This run uses the ASAP7 PDK with modified .lib files. The gates' delay, capacitance and power values were changed, so the results differ from those of the original ASAP7. The other PDK files (.lef, .gds, wire RC) are unchanged.

`src/rtl/bcd_seg_driver.sv`:
```
// bcd_seg_driver: sequential double-dabble BCD conversion feeding an active-low 7-segment digit mux.
// Build option SIGNED_DISPLAY_EN: two's-complement input, digit 3 shows the sign.
module bcd_seg_driver #(
    parameter int DATA_W   = 8,
    parameter bit BLANK_LZ = 1'b1
) (
    input  logic              Clk,
    input  logic              Reset,
    input  logic              load,
    input  logic [DATA_W-1:0] data_in,
    input  logic [1:0]        sel,
    output logic [6:0]        seg,
    output logic              busy,
    output logic              done
);
    localparam int CNT_W = $clog2(DATA_W + 1);

    typedef enum logic [1:0] {IDLE, SHIFT, DONE} state_t;

    state_t            state, state_next;
    logic [DATA_W-1:0] shift;
    logic [DATA_W-1:0] operand;
    logic [15:0]       bcd, bcd_adj, display;
    logic [CNT_W-1:0]  count;
    logic              last_shift;
    logic [3:0]        digit;
    logic              lz_blank;
    logic [6:0]        seg_next;

`ifdef SIGNED_DISPLAY_EN
    logic sign_in, neg_cap, neg_disp;

    // Most negative input negates to itself, which is its correct unsigned magnitude.
    assign sign_in = data_in[DATA_W-1];
    assign operand = sign_in ? (~data_in + DATA_W'(1)) : data_in;

    always_ff @(posedge Clk or posedge Reset) begin
        if (Reset) begin
            neg_cap  <= 1'b0;
            neg_disp <= 1'b0;
        end else begin
            if (state == IDLE && load) neg_cap <= sign_in;
            if (state == SHIFT && last_shift) neg_disp <= neg_cap;
        end
    end
`else
    assign operand = data_in;
`endif

    assign last_shift = (count == CNT_W'(DATA_W));
    assign busy       = (state != IDLE);
    assign done       = (state == DONE);

    always_ff @(posedge Clk or posedge Reset) begin
        if (Reset) state <= IDLE;
        else       state <= state_next;
    end

    always_comb begin
        state_next = state;
        case (state)
            IDLE:    if (load) state_next = SHIFT;
            SHIFT:   if (last_shift) state_next = DONE;
            DONE:    state_next = IDLE;
            default: state_next = IDLE;
        endcase
    end

    always_comb begin
        bcd_adj = bcd;
        for (int i = 0; i < 4; i++)
            if (bcd[4*i +: 4] >= 4'd5) bcd_adj[4*i +: 4] = bcd[4*i +: 4] + 4'd3;
    end

    // Display is loaded on the edge entering DONE so it is valid while done is high.
    always_ff @(posedge Clk or posedge Reset) begin
        if (Reset) begin
            shift   <= '0;
            bcd     <= '0;
            count   <= '0;
            display <= '0;
        end else begin
            case (state)
                IDLE: if (load) begin
                    shift <= operand;
                    bcd   <= '0;
                    count <= '0;
                end
                SHIFT: if (!last_shift) begin
                    {bcd, shift} <= {bcd_adj, shift} << 1;
                    count        <= count + 1'b1;
                end else begin
                    display <= bcd;
                end
                default: ;
            endcase
        end
    end

    function automatic logic [6:0] enc7(input logic [3:0] d);
        case (d)
            4'd0:    enc7 = 7'h40;
            4'd1:    enc7 = 7'h79;
            4'd2:    enc7 = 7'h24;
            4'd3:    enc7 = 7'h30;
            4'd4:    enc7 = 7'h19;
            4'd5:    enc7 = 7'h12;
            4'd6:    enc7 = 7'h02;
            4'd7:    enc7 = 7'h78;
            4'd8:    enc7 = 7'h00;
            4'd9:    enc7 = 7'h10;
            default: enc7 = 7'h7F;
        endcase
    endfunction

    // A digit is a leading zero when it and every digit above it are zero.
    always_comb begin
        digit    = display[4*sel +: 4];
        lz_blank = BLANK_LZ && (sel != 2'd0) && ((display >> {sel, 2'b00}) == 16'd0);
        seg_next = lz_blank ? 7'h7F : enc7(digit);
`ifdef SIGNED_DISPLAY_EN
        if (sel == 2'd3) seg_next = neg_disp ? 7'h3F : 7'h7F;
`endif
    end

    always_ff @(posedge Clk or posedge Reset) begin
        if (Reset) seg <= 7'h7F;
        else       seg <= seg_next;
    end

endmodule

```
`config.mk`:
```
export PLATFORM = asap7
export DESIGN_NAME = bcd_seg_driver
export DESIGN_NICKNAME = d
export VERILOG_FILES = /design/src/rtl/bcd_seg_driver.sv
export SDC_FILE = /design/constraint.sdc
export NUM_CORES = 1
export LEC_CHECK = 0
export ABC_AREA = 1
export BUFFER_PORTS_ARGS = -buffer_cell BUFx2_ASAP7_75t_R
export CORE_UTILIZATION = 50
export CORNER = TC
export DETAILED_ROUTE_END_ITERATION = 10
export GPL_TIMING_DRIVEN = 1
export PLACE_DENSITY = 0.75
export SLEW_MARGIN = 40
export SYNTH_ARGS = -nofsm -noshare
export SYNTH_HDL_FRONTEND = slang
export SYNTH_SLANG_ARGS = --single-unit
export TC_NLDM_LIB_FILES = /design/modified/asap7sc7p5t_AO_RVT_TT_nldm_211120.lib /design/modified/asap7sc7p5t_INVBUF_RVT_TT_nldm_220122.lib /design/modified/asap7sc7p5t_OA_RVT_TT_nldm_211120.lib /design/modified/asap7sc7p5t_SIMPLE_RVT_TT_nldm_211120.lib /design/modified/asap7sc7p5t_SEQ_RVT_TT_nldm_220123.lib
```
`constraint.sdc`:
```
# times in ps, capacitances in fF
create_clock -name Clk -period 425 [get_ports Clk]
set_input_delay 21.25 -clock Clk [delete_from_list [all_inputs] [get_ports Clk]]
set_output_delay 21.25 -clock Clk [all_outputs]
set_load 0.5 [all_outputs]
```
`asap7_excerpts/config.mk`:
```
# From asap7/config.mk (excerpt)
# A value set with ?= is a default, which the design's own settings replace.
export DONT_USE_CELLS          = *x1p*_ASAP7* *xp*_ASAP7*
export DONT_USE_CELLS          += SDF* ICG*
export IO_PLACER_H             ?= M4
export IO_PLACER_V             ?= M5
export PLACE_DENSITY ?= 0.60
export MIN_ROUTING_LAYER       ?= M2
export MIN_CLK_ROUTING_LAYER   ?= M4
export MAX_ROUTING_LAYER       ?= M7
```
`asap7_excerpts/tech.lef`:
```
# From asap7/lef/asap7_tech_1x_201209.lef (excerpt)
LAYER M1
  TYPE ROUTING ;
  DIRECTION VERTICAL ;
  PITCH 0.036 ;
  WIDTH 0.018 ;
END M1
LAYER M2
  TYPE ROUTING ;
  DIRECTION HORIZONTAL ;
  WIDTH 0.018 ;
  PITCH 0.045 0.036 ;
END M2
LAYER M3
  TYPE ROUTING ;
  DIRECTION VERTICAL ;
  PITCH 0.036 ;
  WIDTH 0.018 ;
END M3
LAYER M4
  TYPE ROUTING ;
  DIRECTION HORIZONTAL ;
  PITCH 0.048 ;
  WIDTH 0.024 ;
END M4
LAYER M5
  TYPE ROUTING ;
  DIRECTION VERTICAL ;
  PITCH 0.048 ;
  WIDTH 0.024 ;
END M5
LAYER M6
  TYPE ROUTING ;
  DIRECTION HORIZONTAL ;
  PITCH 0.064 ;
  WIDTH 0.032 ;
END M6
LAYER M7
  TYPE ROUTING ;
  DIRECTION VERTICAL ;
  PITCH 0.064 ;
  WIDTH 0.032 ;
  TYPE ROUTING ;
  DIRECTION VERTICAL ;
END M7
# From asap7/lef/asap7sc7p5t_28_R_1x_220121a.lef (excerpt)
SITE asap7sc7p5t
  CLASS CORE ;
  SIZE 0.054 BY 0.270 ;
END asap7sc7p5t
```
`asap7_excerpts/setRC.tcl`:
```
# From asap7/setRC.tcl (excerpt)
# Resistance in kohm and capacitance in fF, per um of wire. Final timing uses extracted values instead.
set_layer_rc -layer M2 -resistance 4.62311E-02 -capacitance 1.84542E-01
set_layer_rc -layer M3 -resistance 3.63251E-02 -capacitance 1.53955E-01
set_layer_rc -layer M4 -resistance 2.03083E-02 -capacitance 1.89434E-01
set_layer_rc -layer M5 -resistance 1.93005E-02 -capacitance 1.71593E-01
set_layer_rc -layer M6 -resistance 1.18619E-02 -capacitance 1.76146E-01
set_layer_rc -layer M7 -resistance 1.25311E-02 -capacitance 1.47030E-01
set_wire_rc -signal -resistance 3.23151E-02 -capacitance 1.73323E-01
set_wire_rc -clock -resistance 5.13971E-02 -capacitance 1.44549E-01
```
`asap7_excerpts/modified/cells.lib`:
```
/* Modified .lib (not the original ASAP7 values) */
/* Excerpt of the modified library that the flow read. Cells: for some kinds of gate, the type with
   the most instances after synthesis (run 1). Some cells of the worst setup path after layout (run
   1) are included. Delay tables are given for some arcs of that path, cut to the rows and columns
   near its slews and loads. The other tables are samples, cut to their first index points. All
   files have the units and conditions of the first. Other cells, attributes and tables are omitted.
   */
/* /design/modified/asap7sc7p5t_AO_RVT_TT_nldm_211120.lib (modified) */
library (asap7sc7p5t_AO_RVT_TT_nldm_211120) {
  delay_model : table_lookup;
  capacitive_load_unit (1,ff);
  leakage_power_unit : "1pW";
  time_unit : "1ps";
  voltage_unit : "1V";
  nom_voltage : 0.7;
  lu_table_template (delay_template_7x7_x1) {
    variable_1 : input_net_transition;
    variable_2 : total_output_net_capacitance;
  }
  power_lut_template (power_template_7x7_x1) {
    variable_1 : input_transition_time;
    variable_2 : total_output_net_capacitance;
  }
  cell (AO21x1_ASAP7_75t_R) {
    area : 0.08748;
    leakage_power () {
      value : 167.44;
    }
    pin (Y) {
      direction : output;
      function : "(A1 * A2) + (B)";
      internal_power () {
        related_pin : "B";
        when : "(!A1 * !A2)";
        rise_power (power_template_7x7_x1) {
          index_1 ("5, 10");
          index_2 ("0.72, 1.44, 2.88");
          values ( \
            "0.183951, 0.191329, 0.19737", \
            "0.17638, 0.183341, 0.189604" \
          );
        }
      }
    }
    pin (A1) {
      direction : input;
      capacitance : 0.617188;
    }
    pin (A2) {
      direction : input;
      capacitance : 0.632722;
    }
    pin (B) {
      direction : input;
      capacitance : 0.633518;
    }
  }
  cell (AO21x2_ASAP7_75t_R) {
    area : 0.10206;
    pin (Y) {
      direction : output;
      function : "(A1 * A2) + (B)";
      timing () {
        related_pin : "A1";
        timing_sense : positive_unate;
        timing_type : combinational;
        cell_rise (delay_template_7x7_x1) {
          index_1 ("40, 80");
          index_2 ("1.44, 2.88, 5.76");
          values ( \
            "22.2582, 25.28, 30.4679", \
            "26.8769, 29.9699, 35.2059" \
          );
        }
      }
    }
    pin (A1) {
      direction : input;
      capacitance : 0.617536;
    }
    pin (A2) {
      direction : input;
      capacitance : 0.634698;
    }
    pin (B) {
      direction : input;
      capacitance : 0.635415;
    }
  }
}
/* /design/modified/asap7sc7p5t_INVBUF_RVT_TT_nldm_220122.lib (modified) */
library (asap7sc7p5t_INVBUF_RVT_TT_nldm_211120) {
  lu_table_template (delay_template_7x7_x1) {
    variable_1 : input_net_transition;
    variable_2 : total_output_net_capacitance;
  }
  cell (BUFx2_ASAP7_75t_R) {
    area : 0.0729;
    leakage_power () {
      value : 162.347;
    }
    pin (Y) {
      direction : output;
      function : "A";
      timing () {
        related_pin : "A";
        timing_sense : positive_unate;
        timing_type : combinational;
        cell_rise (delay_template_7x7_x1) {
          index_1 ("5, 10, 20");
          index_2 ("1.44, 2.88");
          values ( \
            "16.7963, 20.0848", \
            "18.5594, 21.7788", \
            "21.7635, 25.0047" \
          );
        }
      }
    }
    pin (A) {
      direction : input;
      capacitance : 0.619764;
    }
  }
  cell (INVx1_ASAP7_75t_R) {
    area : 0.04374;
    leakage_power () {
      value : 56.7863;
    }
    pin (Y) {
      direction : output;
      function : "!A";
    }
    pin (A) {
      direction : input;
      capacitance : 0.626127;
    }
  }
  cell (INVx3_ASAP7_75t_R) {
    area : 0.0729;
    pin (Y) {
      direction : output;
      function : "!A";
      timing () {
        related_pin : "A";
        timing_sense : negative_unate;
        timing_type : combinational;
        cell_rise (delay_template_7x7_x1) {
          index_1 ("20, 40, 80, 160");
          index_2 ("5.76, 11.52");
          values ( \
            "18.1164, 26.1663", \
            "24.5967, 34.2393", \
            "33.4005, 46.7954", \
            "45.5806, 64.0949" \
          );
        }
      }
    }
    pin (A) {
      direction : input;
      capacitance : 1.78453;
    }
  }
}
/* /design/modified/asap7sc7p5t_OA_RVT_TT_nldm_211120.lib (modified) */
library (asap7sc7p5t_OA_RVT_TT_nldm_211120) {
  lu_table_template (delay_template_7x7_x1) {
    variable_1 : input_net_transition;
    variable_2 : total_output_net_capacitance;
  }
  cell (OA21x2_ASAP7_75t_R) {
    area : 0.10206;
    leakage_power () {
      value : 220.499;
    }
    pin (Y) {
      direction : output;
      function : "(A1 * B) + (A2 * B)";
      timing () {
        related_pin : "A1";
        timing_sense : positive_unate;
        timing_type : combinational;
        cell_rise (delay_template_7x7_x1) {
          index_1 ("5, 10");
          index_2 ("1.44, 2.88, 5.76");
          values ( \
            "23.1384, 27.184, 34.2057", \
            "24.8068, 28.8496, 35.8626" \
          );
        }
      }
    }
    pin (A1) {
      direction : input;
      capacitance : 0.565778;
    }
    pin (A2) {
      direction : input;
      capacitance : 0.596589;
    }
    pin (B) {
      direction : input;
      capacitance : 0.584107;
    }
  }
}
/* /design/modified/asap7sc7p5t_SIMPLE_RVT_TT_nldm_211120.lib (modified) */
library (asap7sc7p5t_SIMPLE_RVT_TT_nldm_211120) {
  lu_table_template (delay_template_7x7_x1) {
    variable_1 : input_net_transition;
    variable_2 : total_output_net_capacitance;
  }
  power_lut_template (power_template_7x7_x1) {
    variable_1 : input_transition_time;
    variable_2 : total_output_net_capacitance;
  }
  cell (AND2x2_ASAP7_75t_R) {
    area : 0.08748;
    leakage_power () {
      value : 281.598;
    }
    pin (Y) {
      direction : output;
      function : "(A * B)";
      timing () {
        related_pin : "A";
        timing_sense : positive_unate;
        timing_type : combinational;
        cell_rise (delay_template_7x7_x1) {
          index_1 ("5, 10");
          index_2 ("1.44, 2.88");
          values ( \
            "16.2859, 19.289", \
            "17.3011, 20.2952" \
          );
        }
      }
    }
    pin (A) {
      direction : input;
      capacitance : 0.570325;
    }
    pin (B) {
      direction : input;
      capacitance : 0.62106;
    }
  }
  cell (NAND2x1_ASAP7_75t_R) {
    area : 0.08748;
    leakage_power () {
      value : 121.343;
    }
    pin (Y) {
      direction : output;
      function : "(!A) + (!B)";
      internal_power () {
        related_pin : "B";
        rise_power (power_template_7x7_x1) {
          index_1 ("5, 10, 20");
          index_2 ("0.72, 1.44");
          values ( \
            "0.29472, 0.306444", \
            "0.283126, 0.292311", \
            "0.271656, 0.278645" \
          );
        }
      }
    }
    pin (A) {
      direction : input;
      capacitance : 1.03969;
    }
    pin (B) {
      direction : input;
      capacitance : 1.03985;
    }
  }
  cell (NAND2x2_ASAP7_75t_R) {
    area : 0.1458;
    pin (Y) {
      direction : output;
      function : "(!A) + (!B)";
      timing () {
        related_pin : "B";
        timing_sense : negative_unate;
        timing_type : combinational;
        cell_fall (delay_template_7x7_x1) {
          index_1 ("40, 80, 160");
          index_2 ("5.76, 11.52");
          values ( \
            "22.6379, 31.9399", \
            "29.2269, 42.0232", \
            "37.5442, 54.9267" \
          );
        }
      }
    }
    pin (A) {
      direction : input;
      capacitance : 2.01815;
    }
    pin (B) {
      direction : input;
      capacitance : 2.1415;
    }
  }
  cell (NOR2x1_ASAP7_75t_R) {
    area : 0.08748;
    leakage_power () {
      value : 128.839;
    }
    pin (Y) {
      direction : output;
      function : "(!A * !B)";
    }
    pin (A) {
      direction : input;
      capacitance : 1.15156;
    }
    pin (B) {
      direction : input;
      capacitance : 1.16976;
    }
  }
  cell (NOR2x2_ASAP7_75t_R) {
    area : 0.1458;
    pin (Y) {
      direction : output;
      function : "(!A * !B)";
      timing () {
        related_pin : "A";
        timing_sense : negative_unate;
        timing_type : combinational;
        cell_rise (delay_template_7x7_x1) {
          index_1 ("10, 20, 40");
          index_2 ("11.52, 23.04");
          values ( \
            "41.9436, 72.5412", \
            "45.7587, 76.3882", \
            "53.0014, 83.6535" \
          );
        }
      }
    }
    pin (A) {
      direction : input;
      capacitance : 2.22041;
    }
    pin (B) {
      direction : input;
      capacitance : 2.35845;
    }
  }
  cell (TIEHIx1_ASAP7_75t_R) {
    area : 0.04374;
    leakage_power () {
      value : 1.61337;
    }
    pin (H) {
      direction : output;
      function : "1";
    }
  }
  cell (XOR2x2_ASAP7_75t_R) {
    area : 0.16038;
    leakage_power () {
      value : 361.335;
    }
    pin (Y) {
      direction : output;
      function : "(A * !B) + (!A * B)";
      timing () {
        related_pin : "A";
        timing_sense : positive_unate;
        timing_type : combinational;
        when : "!B";
        cell_rise (delay_template_7x7_x1) {
          index_1 ("5, 10, 20");
          index_2 ("1.44, 2.88, 5.76");
          values ( \
            "20.8296, 24.3622, 30.4165", \
            "21.9204, 25.4506, 31.5048", \
            "23.9429, 27.4567, 33.4898" \
          );
        }
      }
    }
    pin (A) {
      direction : input;
      capacitance : 1.00371;
    }
    pin (B) {
      direction : input;
      capacitance : 1.05951;
    }
  }
}
/* /design/modified/asap7sc7p5t_SEQ_RVT_TT_nldm_220123.lib (modified) */
library (asap7sc7p5t_SEQ_RVT_TT_nldm_220123) {
  lu_table_template (delay_template_7x7) {
    variable_1 : input_net_transition;
    variable_2 : total_output_net_capacitance;
  }
  power_lut_template (passive_power_template_7x1) {
    variable_1 : input_transition_time;
  }
  cell (DFFASRHQNx1_ASAP7_75t_R) {
    area : 0.37908;
    leakage_power () {
      value : 352.037;
    }
    pin (QN) {
      direction : output;
      function : "IQN";
      timing () {
        related_pin : "CLK";
        timing_sense : non_unate;
        timing_type : rising_edge;
        cell_fall (delay_template_7x7) {
          index_1 ("40, 80");
          index_2 ("1.44, 2.88, 5.76, 11.52");
          values ( \
            "74.3925, 84.2118, 98.7222, 122.09", \
            "83.2681, 93.0903, 107.605, 130.976" \
          );
        }
      }
    }
    pin (CLK) {
      direction : input;
      capacitance : 0.606398;
      internal_power () {
        when : "(!D * !RESETN * !SETN * !QN)";
        rise_power (passive_power_template_7x1) {
          index_1 ("5, 10");
          values ( \
            "0.333767, 0.330135" \
          );
        }
      }
    }
    pin (D) {
      direction : input;
      capacitance : 0.735799;
    }
    pin (RESETN) {
      direction : input;
      capacitance : 0.969125;
    }
    pin (SETN) {
      direction : input;
      capacitance : 1.41408;
    }
    ff (IQN,IQNN) {
      clear : "!SETN";
      clocked_on : "CLK";
      next_state : "!D";
      preset : "!RESETN";
    }
  }
}
```
Results with the modified .lib:
-- The excerpt's cells in the synthesized netlist (run 1)
- cells by type (cell ; count ; total area (µm²)):
    DFFASRHQNx1 ; 53 ; 20.091
    AO21x1 ; 50 ; 4.374
    INVx1 ; 48 ; 2.100
    NAND2x1 ; 30 ; 2.624
    AND2x2 ; 25 ; 2.187
    NOR2x1 ; 19 ; 1.662
    BUFx2 ; 7 ; 0.510
    XOR2x2 ; 6 ; 0.962
    OA21x2 ; 6 ; 0.612
    NOR2x2 ; 2 ; 0.292
    INVx3 ; 2 ; 0.146
    NAND2x2 ; 1 ; 0.146
    AO21x2 ; 1 ; 0.102
    TIEHIx1 ; 1 ; 0.044
    other types (9) ; 63 ; 7.071
    total ; 314 ; 42.924

-- Slew, load and delay along the final worst setup path (run 1)
Loads are pin plus wire capacitance. Wire resistance can move a delay away from a plain table lookup.
- path type: register -> register
- clock arrival at the launching flip-flop: 63.4 ps
- arc by arc (cell ; arc ; edge in and out ; input wire delay (ps) ; input slew (ps) ; fanout ; load capacitance (fF) ; arc delay (ps)):
    DFFASRHQNx1 ; CLK->QN ; rise->fall ; 0.0 ; 56.7 ; 3 ; 3.87 ; 92.7
    INVx3 ; A->Y ; fall->rise ; 0.4 ; 49.8 ; 9 ; 8.75 ; 31.9
    NAND2x2 ; B->Y ; rise->fall ; 0.6 ; 40.9 ; 9 ; 8.30 ; 26.6
    NOR2x2 ; A->Y ; fall->rise ; 0.9 ; 35.5 ; 18 ; 12.94 ; 54.5
    NOR2x2 ; B->Y ; rise->fall ; 0.7 ; 87.2 ; 28 ; 19.85 ; 88.7
    INVx3 ; A->Y ; fall->rise ; 2.3 ; 120.4 ; 10 ; 8.60 ; 46.8
    AO21x2 ; A1->Y ; rise->rise ; 1.2 ; 59.6 ; 1 ; 0.92 ; 23.4
- data arrival time: 434.1 ps
- data required time: 472.4 ps
- path slack: 38.3 ps

Results with the modified .lib:
==> flow_summary.json, run 1 <==
{
  "outcome": "complete, no violations",
  "route.detailed.drc": 0,
  "vias_in_the_first_global_route": 2740,
  "ctsHoldBuffers": 20,
  "worst-slew-pin-transition_ps": 167,
  "gp_congestion": 0.561,
  "pwr-share-comb_pct": 55.3,
  "worst-endpoint-arrival_ps": 434,
  "top_level_port_count": 22,
  "multiInputGateArea_um2": 19.9,
  "maxCapViolations": 0,
  "ant_nets": 0,
  "min_period_ps": 387,
  "report.final.hold_viol_count": 0,
  "power_density_nw_per_um2": 18900,
  "fp.dieW_um": 11.3,
  "vias": 2851,
  "groute.layer.m2.usage_pct": 15.2,
  "synth_top_cells_by_area": "DFFASRHQNx1, AO21x1, NAND2x1",
  "rsz0062_at_grt": "no",
  "worst_setup_path_start_kind": "register",
  "wl_um": 661,
  "num-fill-cells": 456,
  "critPathCaptureType": "register",
  "ffs_latches_synth": 53,
  "area_delta_synth_final_pct": 17.2,
  "ratio_of_final_minimum_period_to_clock_period_pct": 91.0,
  "skew_ps": 8.84,
  "fin_tns_setup_ps": 0,
  "area_of_the_core_um2": 84.8,
  "grt_util_m4_pct": 1.78,
  "synth.cell_area_um2": 42.9,
  "tritoncts.num_buffers": 5,
  "r2r_setup_slack_ps": 38,
  "m3_usage_pct": 14.8,
  "synth_top_cell_by_area": "DFFASRHQNx1",
  "cts.clk_slew.worst_paths_ps": 57,
  "detailed_place.area_um2": 48.2,
  "cts.root.buffer_cell": "BUFx2",
  "global_route_layer_with_the_greatest_usage": "M2",
  "setup_viol": 0,
  "data_required_time_of_the_critical_path_ps": 472,
  "cts_sinks": 53,
  "grt_pass1_wl_mm": 1.15,
  "switching_portion_of_total_power_pct": 33.2,
  "critical_path_peak_fanout": 28,
  "drt-pass1-iter-count": 3,
  "cts_resized": 0,
  "synth_cell_type_count": 23,
  "timing.hold.worst.class": "input port to asynchronous set/reset pin",
  "detailedRoute.firstIterationViolations": 60,
  "starting_density_pct": 50.6,
  "total_number_of_nets_in_the_final_design": 420,
  "p_sw_mw": 0.316,
  "ir_drop_uv": 4460,
  "wl_m3_um": 347,
  "groute.usage.overall_pct": 6.94,
  "number_of_buffers_on_the_longest_clock_path": 2,
  "relSlewSlack_pct": 47.7,
  "cellInternalPower_mw": 0.636,
  "globalRouteOverflowTotal": 0,
  "source_to_sink_clock_delay_at_the_later_pin_of_the_worst_skew_pair_ps": 63,
  "grt_max_degree": 36,
  "synthDominantCellAreaShare_pct": 46.8,
  "dieHeight_um": 11.3,
  "power.sequential.fraction_pct": 35.6,
  "route.layer.m2.wl_um": 249,
  "avgSynthCellArea_um2": 0.137,
  "layout-drive-gt1-share_pct": 23.5,
  "numPortBuffers": 21,
  "final_slew_viol_count": 0,
  "path_class": "register to register",
  "floorplan.rows": 34,
  "synth-warning-count": 1,
  "route.detailed.wl_per_inst_um": 1.39,
  "route.detailed.vias_per_inst": 5.99,
  "detailed_routed_wire_length_on_m4_um": 45,
  "hold_slack_ps": 6.72,
  "clkPwrFrac_pct": 9.2,
  "clock_tree_from_tritoncts": "done",
  "diodes": 0,
  "sequential_area_share_after_synthesis_pct": 46.8,
  "final_design_area_no_fill_um2": 50.3,
  "syn_inst": 314,
  "design.die.area_um2": 127,
  "post-cts-setup-buffer-count": 0,
  "cts_max_level": 2,
  "half_perimeter_wire_length_of_the_detailed_placement_result_um": 496,
  "area_used_by_sequential_logic_in_the_layout_um2": 20.1,
  "leakagePower_nw": 41.6,
  "max_clock_freq_mhz": 2590
}
-- worst max-delay path: stages (launching register included) --
cell and delay (ps):
DFFASRHQNx1 93, INVx3 32, NAND2x2 27, NOR2x2 54
NOR2x2 89, INVx3 47, AO21x2 23
-- per-layer routing --
layer,share of wire [%],up-vias
M1,-,1156
M2,38,1563
M3,52,109
M4,6.8,23
M5,2.7,0
M6,0,0
M7,0,-
-- stage by stage --
step           power (mW)  util [%]  instances  setup WS, ps
6_report            0.952      59.3        476          38.3
5_1_grt             0.983      59.3        476          22.8
2_1_floorplan       0.817         -        366           102
3_5_place_dp        0.865      56.9        448          55.9
3_3_place_gp        0.861      56.9        448          66.6
4_1_cts             0.954      59.3        476          45.7
-- cell type report --
cell class / count / share of cell area (%)
clock inverters: 1 / 0.203
well taps: 68 / 3.94
flip-flops and latches: 53 / 39.9
multi-input cells: 201 / 39.5
clock buffers: 7 / 1.01
tie cells: 53 / 4.61
inverters: 50 / 4.52
repair buffers: 43 / 6.29
-- final timing paths --
kind | startpoint | endpoint | cells past startpoint
max | state[0] | count[3] | 6
min | Reset | bcd[9] | 4
max reg2reg | state[0] | count[3] | 6
min reg2reg | shift[7] | bcd[0] | 2
max in group asynchronous | Reset | bcd[6] | 5
min in group Clk | sel[1] | seg[1] | 5
-- flip-flops by register name, summed over array words and instances (netlist names) --
name,flops
bcd,16
display,16
shift,8
seg,7
count,4
state,2
-- synthesized netlist by cell type --
cell / n
NAND2x1: 30
AO21x1: 50
OAI21x1: 1
AND3x1: 18
AO22x1: 18
NAND2x2: 1
AOI21x1: 18
INVx3: 2
BUFx2: 7
AND4x2: 1
AOI22x1: 1
BUFx3: 2
AND2x2: 25
OA21x2: 6
AND4x1: 3
DFFASRHQNx1: 53
NOR2x1: 19
INVx1: 48
NOR2x2: 2
XOR2x2: 6
AO21x2: 1
TIEHIx1: 1
AOI211x1: 1
-- cell families (layout without fill, tap and decap cells) --
| kind of cell | count (synthesis) | in the layout | share of synthesized area (%) |
|---|---|---|---|
| AO/OA/AOI/OAI | 96 | 96 | 23.3 |
| XOR/XNOR | 6 | 6 | 2.24 |
| buffers and inverters | 59 | 101 | 6.83 |
| flip-flops | 53 | 53 | 46.8 |
| other | 1 | 53 | 0.102 |
| AND/OR/NAND/NOR | 99 | 99 | 20.8 |
-- power groups by stage --
stage	Combinational [mW]	Clock (mW)	Sequential, mW
CTS	0.526	0.0886	0.339
floorplan	0.476	0	0.340
detailed placement	0.520	0	0.346
finish	0.526	0.0875	0.338
global placement	0.516	0	0.345
global route	0.548	0.0923	0.343
-- cell usage in the layout (no fill, tap or decap) --
cell / instances
AOI22x1: 1
NOR2x1: 19
INVx3: 3
OA21x2: 6
BUFx2: 48
AND2x2: 25
NOR2x2: 2
BUFx3: 2
INVx5: 1
OAI21x1: 1
AO21x1: 50
AO21x2: 1
AND4x1: 3
NAND2x2: 1
NAND2x1: 30
XOR2x2: 6
DFFASRHQNx1: 53
AND4x2: 1
AND3x1: 18
INVx1: 47
AOI211x1: 1
AO22x1: 18
TIEHIx1: 53
AOI21x1: 18
Note: power is estimated with default switching activity, not from simulation.
==> inputs of run 2 (changes only) <==
- ABC_AREA: 1 -> not set
Results with the modified .lib:
==> run 2 against run 1 <==
- critical path depth fell by 1
- synthesized cell count fell by 3.5%
- clock power fell by 3.9%
- routed wire length rose by 15%
- cell count fell by 4.4%
- synthesized area rose by 5.8%
- utilization rose by 0.48 points
- combinational power barely moved
- sequential power rose by 13%
- critical path type unchanged
==> flow_summary.json, run 2 <==
{
  "outcome": "complete, no violations",
  "drt-pass1-iter-count": 3,
  "hold_slack_ps": 4.74,
  "fin_tns_setup_ps": 0,
  "cts_resized": 0,
  "groute.usage.overall_pct": 7.26,
  "clock_tree_from_tritoncts": "done",
  "tritoncts.num_buffers": 5,
  "post-cts-setup-buffer-count": 0,
  "design.die.area_um2": 133,
  "number_of_buffers_on_the_longest_clock_path": 2,
  "layout-drive-gt1-share_pct": 32.0,
  "floorplan.rows": 34,
  "worst-endpoint-arrival_ps": 399,
  "detailed_place.area_um2": 50.3,
  "globalRouteOverflowTotal": 0,
  "mostFrequentLayoutCells": "DFFASRHQNx1, TIEHIx1, BUFx2",
  "synth_async_reset_ratio_pct": 100,
  "synth_cell_type_count": 35,
  "power_density_nw_per_um2": 19100,
  "route.detailed.vias_per_inst": 6.64,
  "area_of_the_core_um2": 86.8,
  "setup_viol": 0,
  "path_class": "register to register",
  "syn_inst": 303,
  "synth.cell_area_um2": 45.4,
  "ffs_latches_synth": 53,
  "critical_path_peak_fanout": 11,
  "total_number_of_nets_in_the_final_design": 399,
  "numPortBuffers": 21,
  "vias_in_the_first_global_route": 2792,
  "fp.dieW_um": 11.5,
  "relSlewSlack_pct": 45.0,
  "worst_setup_path_start_kind": "register",
  "grt_max_degree": 47,
  "diodes": 0,
  "leakagePower_nw": 40.3,
  "rsz0062_at_grt": "no",
  "critPathCaptureType": "register",
  "utilization_pct": 59.8,
  "numPlacedInstances": 433,
  "skew_ps": 9.31,
  "area_delta_synth_final_pct": 14.3,
  "ant_nets": 0,
  "worst_r2r_path_depth": 5,
  "synth-warning-count": 1,
  "final_slew_viol_count": 0,
  "yosysMostFrequentCell": "DFFASRHQNx1",
  "half_perimeter_wire_length_of_the_detailed_placement_result_um": 573,
  "detailedRoute.firstIterationViolations": 151,
  "vias": 3019,
  "route.detailed.wl_per_inst_um": 1.67,
  "max_clock_freq_mhz": 3000,
  "wl_um": 762,
  "cts_sinks": 53,
  "grt_pass1_wl_mm": 1.30,
  "starting_density_pct": 52.3,
  "ir_drop_uv": 4620,
  "route.detailed.drc": 0,
  "data_required_time_of_the_critical_path_ps": 491,
  "synthDominantCellAreaShare_pct": 44.3,
  "sequential_area_share_after_synthesis_pct": 44.3,
  "final_design_area_no_fill_um2": 51.9,
  "instances_no_fill": 455,
  "avgSynthCellArea_um2": 0.150,
  "timing.hold.worst.class": "input port to register",
  "worst-slew-pin-transition_ps": 176,
  "source_to_sink_clock_delay_at_the_later_pin_of_the_worst_skew_pair_ps": 63,
  "hold_path_depth": 5,
  "cts.clk_slew.worst_paths_ps": 56,
  "ys.flop_type": "DFFASRHQNx1",
  "ratio_of_final_minimum_period_to_clock_period_pct": 78.4,
  "dieHeight_um": 11.5,
  "cts_max_level": 2,
  "cts.root.buffer_cell": "BUFx2",
  "synth_top_cells_by_area": "DFFASRHQNx1, NAND2x1, AO211x2",
  "min_period_ps": 333,
  "layout_top_registers": "bcd (16), display (16), shift (8)",
  "maxCapViolations": 0,
  "synth_top_cell_by_area": "DFFASRHQNx1",
  "gp_congestion": 0.528,
  "post_synth_most_frequent_cells": "DFFASRHQNx1, NAND2x1, INVx1",
  "report.final.hold_viol_count": 0,
  "top_level_port_count": 22
}
-- run 2: cell count changes in the layout (fill, tap and decap cells not counted), moves of 13 or more --
cell / previous run / this run
INVx1: 47 / 29
NOR2x1: 19 / 6
AO21x1: 50 / 12
AO32x1: 0 / 15
AO22x1: 18 / 5
OA21x2: 6 / 20
-- run 2: report_power, final --
group / internal, mW / switching [mW]
sequential: 0.304 / 0.0768
clock: 0.0285 / 0.0556
combinational: 0.321 / 0.207
total: 0.653 / 0.339
-- run 2: area by class of cell --
class,instances,area [um2]
fill,455,34.9
multi-input combinational,201,22.5
sequential,53,20.1
timing repair buffer,39,2.90
tie,53,2.32
tap,68,1.98
inverter,33,1.55
clock buffer,6,0.437
clock inverter,2,0.146
-- run 2: cell families (layout without fill, tap and decap cells) --
| family | count (synthesis) | in the layout | share of synthesized area, % |
|---|---|---|---|
| other | 1 | 53 | 0.0963 |
| xor gates and xnor gates | 6 | 6 | 2.12 |
| DFF | 53 | 53 | 44.3 |
| buffers and inverters | 48 | 80 | 6.17 |
| and+or+nand+nor | 97 | 97 | 19.8 |
| AOI/OAI and AO/OA | 98 | 98 | 27.6 |
-- run 2: critical path, stage by stage, from the launching register on --
cell	delay, ps
DFFASRHQNx1	86
INVx1	25
OR4x1	82
NAND2x1	72
NOR2x1	37
AO32x1	32
-- run 2: stage by stage --
stage	total power [mW]	setup slack (ps)
floorplan	0.860	102
global placement	0.905	110
detailed placement	0.911	99.1
CTS	0.994	96.4
global route	1.02	86.7
finish	0.992	91.9
-- run 2: path summary, 6_finish.rpt --
kind,startpoint,end,slack [ps]
max in group asynchronous,Reset,display[7],345
hold / removal,data_in[4],shift[4],5
hold reg to reg,shift[5],shift[5],56
setup / recovery,count[0],bcd[8],92
setup reg to reg,count[0],bcd[8],92
min in group asynchronous,Reset,seg[5],9
-- run 2: layer usage --
| metal | up-vias | global-route usage, % | routed length [um] |
|---|---|---|---|
| M1 | 1180 | - | - |
| M2 | 1708 | 16.2 | 280 |
| M3 | 119 | 15.7 | 414 |
| M4 | 12 | 1.85 | 54 |
| M5 | 0 | 1.45 | 12 |
| M6 | 0 | 0 | 0 |
| M7 | - | 0 | 0 |
-- run 2: what timing repair did --
action	4_1_cts	5_1_grt
endpoints found under the hold margin	15	0
hold buffers	14	0
setup endpoints to repair	0	0
==> inputs of run 3 (changes only) <==
- ABC_AREA: not set -> 1
- PLACE_DENSITY: 0.75 -> 0.77
- clock period: 425 -> 290 ps (I/O delays scaled with it)
Results with the modified .lib:
==> run 3 against run 2 <==
- cell count up 7.0%
- count of clock-buffer cells in the layout fell by 1
- first-iteration DRC count shrank 56%
- utilization up 0.68 points
- sequential power grew 30%
- clock power grew 49%
- power rose by 43%
- non-clock buffer count grew 15
- clock skew down 0.22 ps
- sequential share of layout area is 0.46 points higher
- critical path depth grew 2
- critical endpoint is now shift[7]
- largest power group unchanged
==> flow_summary.json, run 3 (synthesis gave the netlist of run 1 again) <==
{
  "area_of_the_core_um2": 84.8,
  "critPathCaptureType": "register",
  "gp_congestion": 0.570,
  "maxCapViolations": 0,
  "layout-drive-gt1-share_pct": 25.5,
  "p_sw_mw": 0.473,
  "cts.clk_slew.worst_paths_ps": 59,
  "route.detailed.vias_per_inst": 6.01,
  "slowest_delay_ps": 79,
  "timing.hold.worst.class": "input port to register",
  "top_level_port_count": 22,
  "data_required_time_of_the_critical_path_ps": 337,
  "setup_viol": 0,
  "pwr-share-comb_pct": 56.3,
  "groute.usage.overall_pct": 7.24,
  "route.detailed.wl_per_inst_um": 1.43,
  "path_class": "register to register",
  "cts.root.buffer_cell": "BUFx2",
  "half_perimeter_wire_length_of_the_detailed_placement_result_um": 532,
  "relSlewSlack_pct": 68.9,
  "hp-start": "data_in[2]",
  "cts_max_level": 2,
  "grt_pass1_wl_mm": 1.20,
  "cellInternalPower_mw": 0.950,
  "skew_ps": 9.09,
  "ant_nets": 0,
  "route.layer.m2.wl_um": 255,
  "max_clock_freq_mhz": 3580,
  "vias": 2926,
  "starting_density_pct": 50.6,
  "critical_path.cell_chain": "INVx1, AND4x2, NOR2x2, NOR2x2, BUFx3, AND2x2, AO21x1",
  "route.detailed.drc": 0,
  "fp.dieW_um": 11.3,
  "wl_m3_um": 371,
  "globalRouteOverflowTotal": 0,
  "worst-endpoint-arrival_ps": 326,
  "switching_portion_of_total_power_pct": 33.2,
  "cts_sinks": 53,
  "clkPwrFrac_pct": 8.8,
  "power_density_nw_per_um2": 27800,
  "total_power_of_the_final_layout_mw": 1.42,
  "vias_in_the_first_global_route": 2812,
  "leakagePower_nw": 43.4,
  "critPathSlowestCell": "DFFASRHQNx1",
  "floorplan.rows": 34,
  "mostFrequentLayoutCells": "DFFASRHQNx1, TIEHIx1, AO21x1",
  "final_slew_viol_count": 0,
  "drt-pass1-iter-count": 2,
  "diodes": 0,
  "numPortBuffers": 21,
  "total_number_of_nets_in_the_final_design": 431,
  "beginning_of_the_worst_register_to_register_path": "count[3]",
  "fin_tns_setup_ps": 0,
  "design.die.area_um2": 127,
  "dieHeight_um": 11.3,
  "source_to_sink_clock_delay_at_the_later_pin_of_the_worst_skew_pair_ps": 64,
  "detailedRoute.firstIterationViolations": 66,
  "rsz0062_at_grt": "no",
  "min_period_ps": 279,
  "clock_tree_from_tritoncts": "done",
  "worst_setup_path_start_kind": "register",
  "detailed_routed_wire_length_on_m4_um": 60,
  "ir_drop_uv": 6440,
  "critical_path_peak_fanout": 18,
  "report.final.hold_viol_count": 0,
  "number_of_buffers_on_the_longest_clock_path": 2,
  "tritoncts.num_buffers": 5,
  "ratio_of_final_minimum_period_to_clock_period_pct": 96.3,
  "outcome": "complete, no violations",
  "area_delta_synth_final_pct": 19.5,
  "power.sequential.fraction_pct": 34.9,
  "wl_um": 698,
  "worst-slew-pin-transition_ps": 99.4,
  "crit_top_cell": "NOR2x2",
  "grt_max_degree": 27,
  "layout_top_registers": "bcd (16), display (16), shift (8)",
  "worstSetupStartpoint": "count[3]"
}
[run 3: layer usage]
metal  global-route usage [%]  part of all wire [%]
M2                       15.5                    37
M3                       16.1                    53
M4                       2.03                   8.6
M5                       1.41                   1.4
M6                          0                     0
M7                          0                     0
[run 3: final cells by class]
cell class / count / area (um2)
Multi-Input combinational cell: 201 / 19.9
Clock buffer: 5 / 0.365
Inverter: 50 / 2.26
Clock inverter: 3 / 0.248
Tie cell: 53 / 2.32
Timing Repair Buffer: 54 / 4.10
Fill cell: 442 / 33.5
Sequential cell: 53 / 20.1
Tap cell: 68 / 1.98
[run 3: critical path, delay by kind of cell (launching register included)]
kind | cells | cell delay [ps]
AND/OR/NAND/NOR | 4 | 111
AO/OA/AOI/OAI | 1 | 13
flip-flops | 1 | 79
buffers and inverters | 2 | 56
[run 3: what timing repair did]
action / CTS / global route
hold buffers: 22 / 0
resized for setup: 0 / 1
setup endpoints to repair: 0 / 5
endpoints found under the hold margin: 18 / 0
setup buffers: 0 / 0
[run 3: metrics by stage]
step	util, %	cells	area [um2]	setup slack (ps)	hold slack, ps
floorplan	-	366	45.2	-0.323	19.5
detailed placement	57.8	457	49.0	19.4	37.2
global route	60.5	487	51.3	0.193	0.984
CTS	60.4	487	51.2	8.66	0.457
finish	60.5	487	51.3	10.7	2.86
global placement	57.8	457	49.0	24.9	37.7
[run 3: worst paths after layout]
kind                              end  slack (ps)  cells past startpoint
setup / recovery             shift[7]          11                      7
hold / removal               shift[2]           3                      5
setup reg to reg             shift[7]          11                      7
hold reg to reg                bcd[0]          74                      2
max in group asynchronous      seg[5]         237                      5
min in group asynchronous  display[0]           6                      5
[run 3: power groups by stage]
stage / clock network [mW] / logic [mW] / registers [mW]
final: 0.125 / 0.801 / 0.497
after CTS: 0.128 / 0.802 / 0.498
after floorplan: 0 / 0.698 / 0.498
after detailed placement: 0 / 0.792 / 0.508
after global routing: 0.132 / 0.834 / 0.504
after global placement: 0 / 0.783 / 0.506
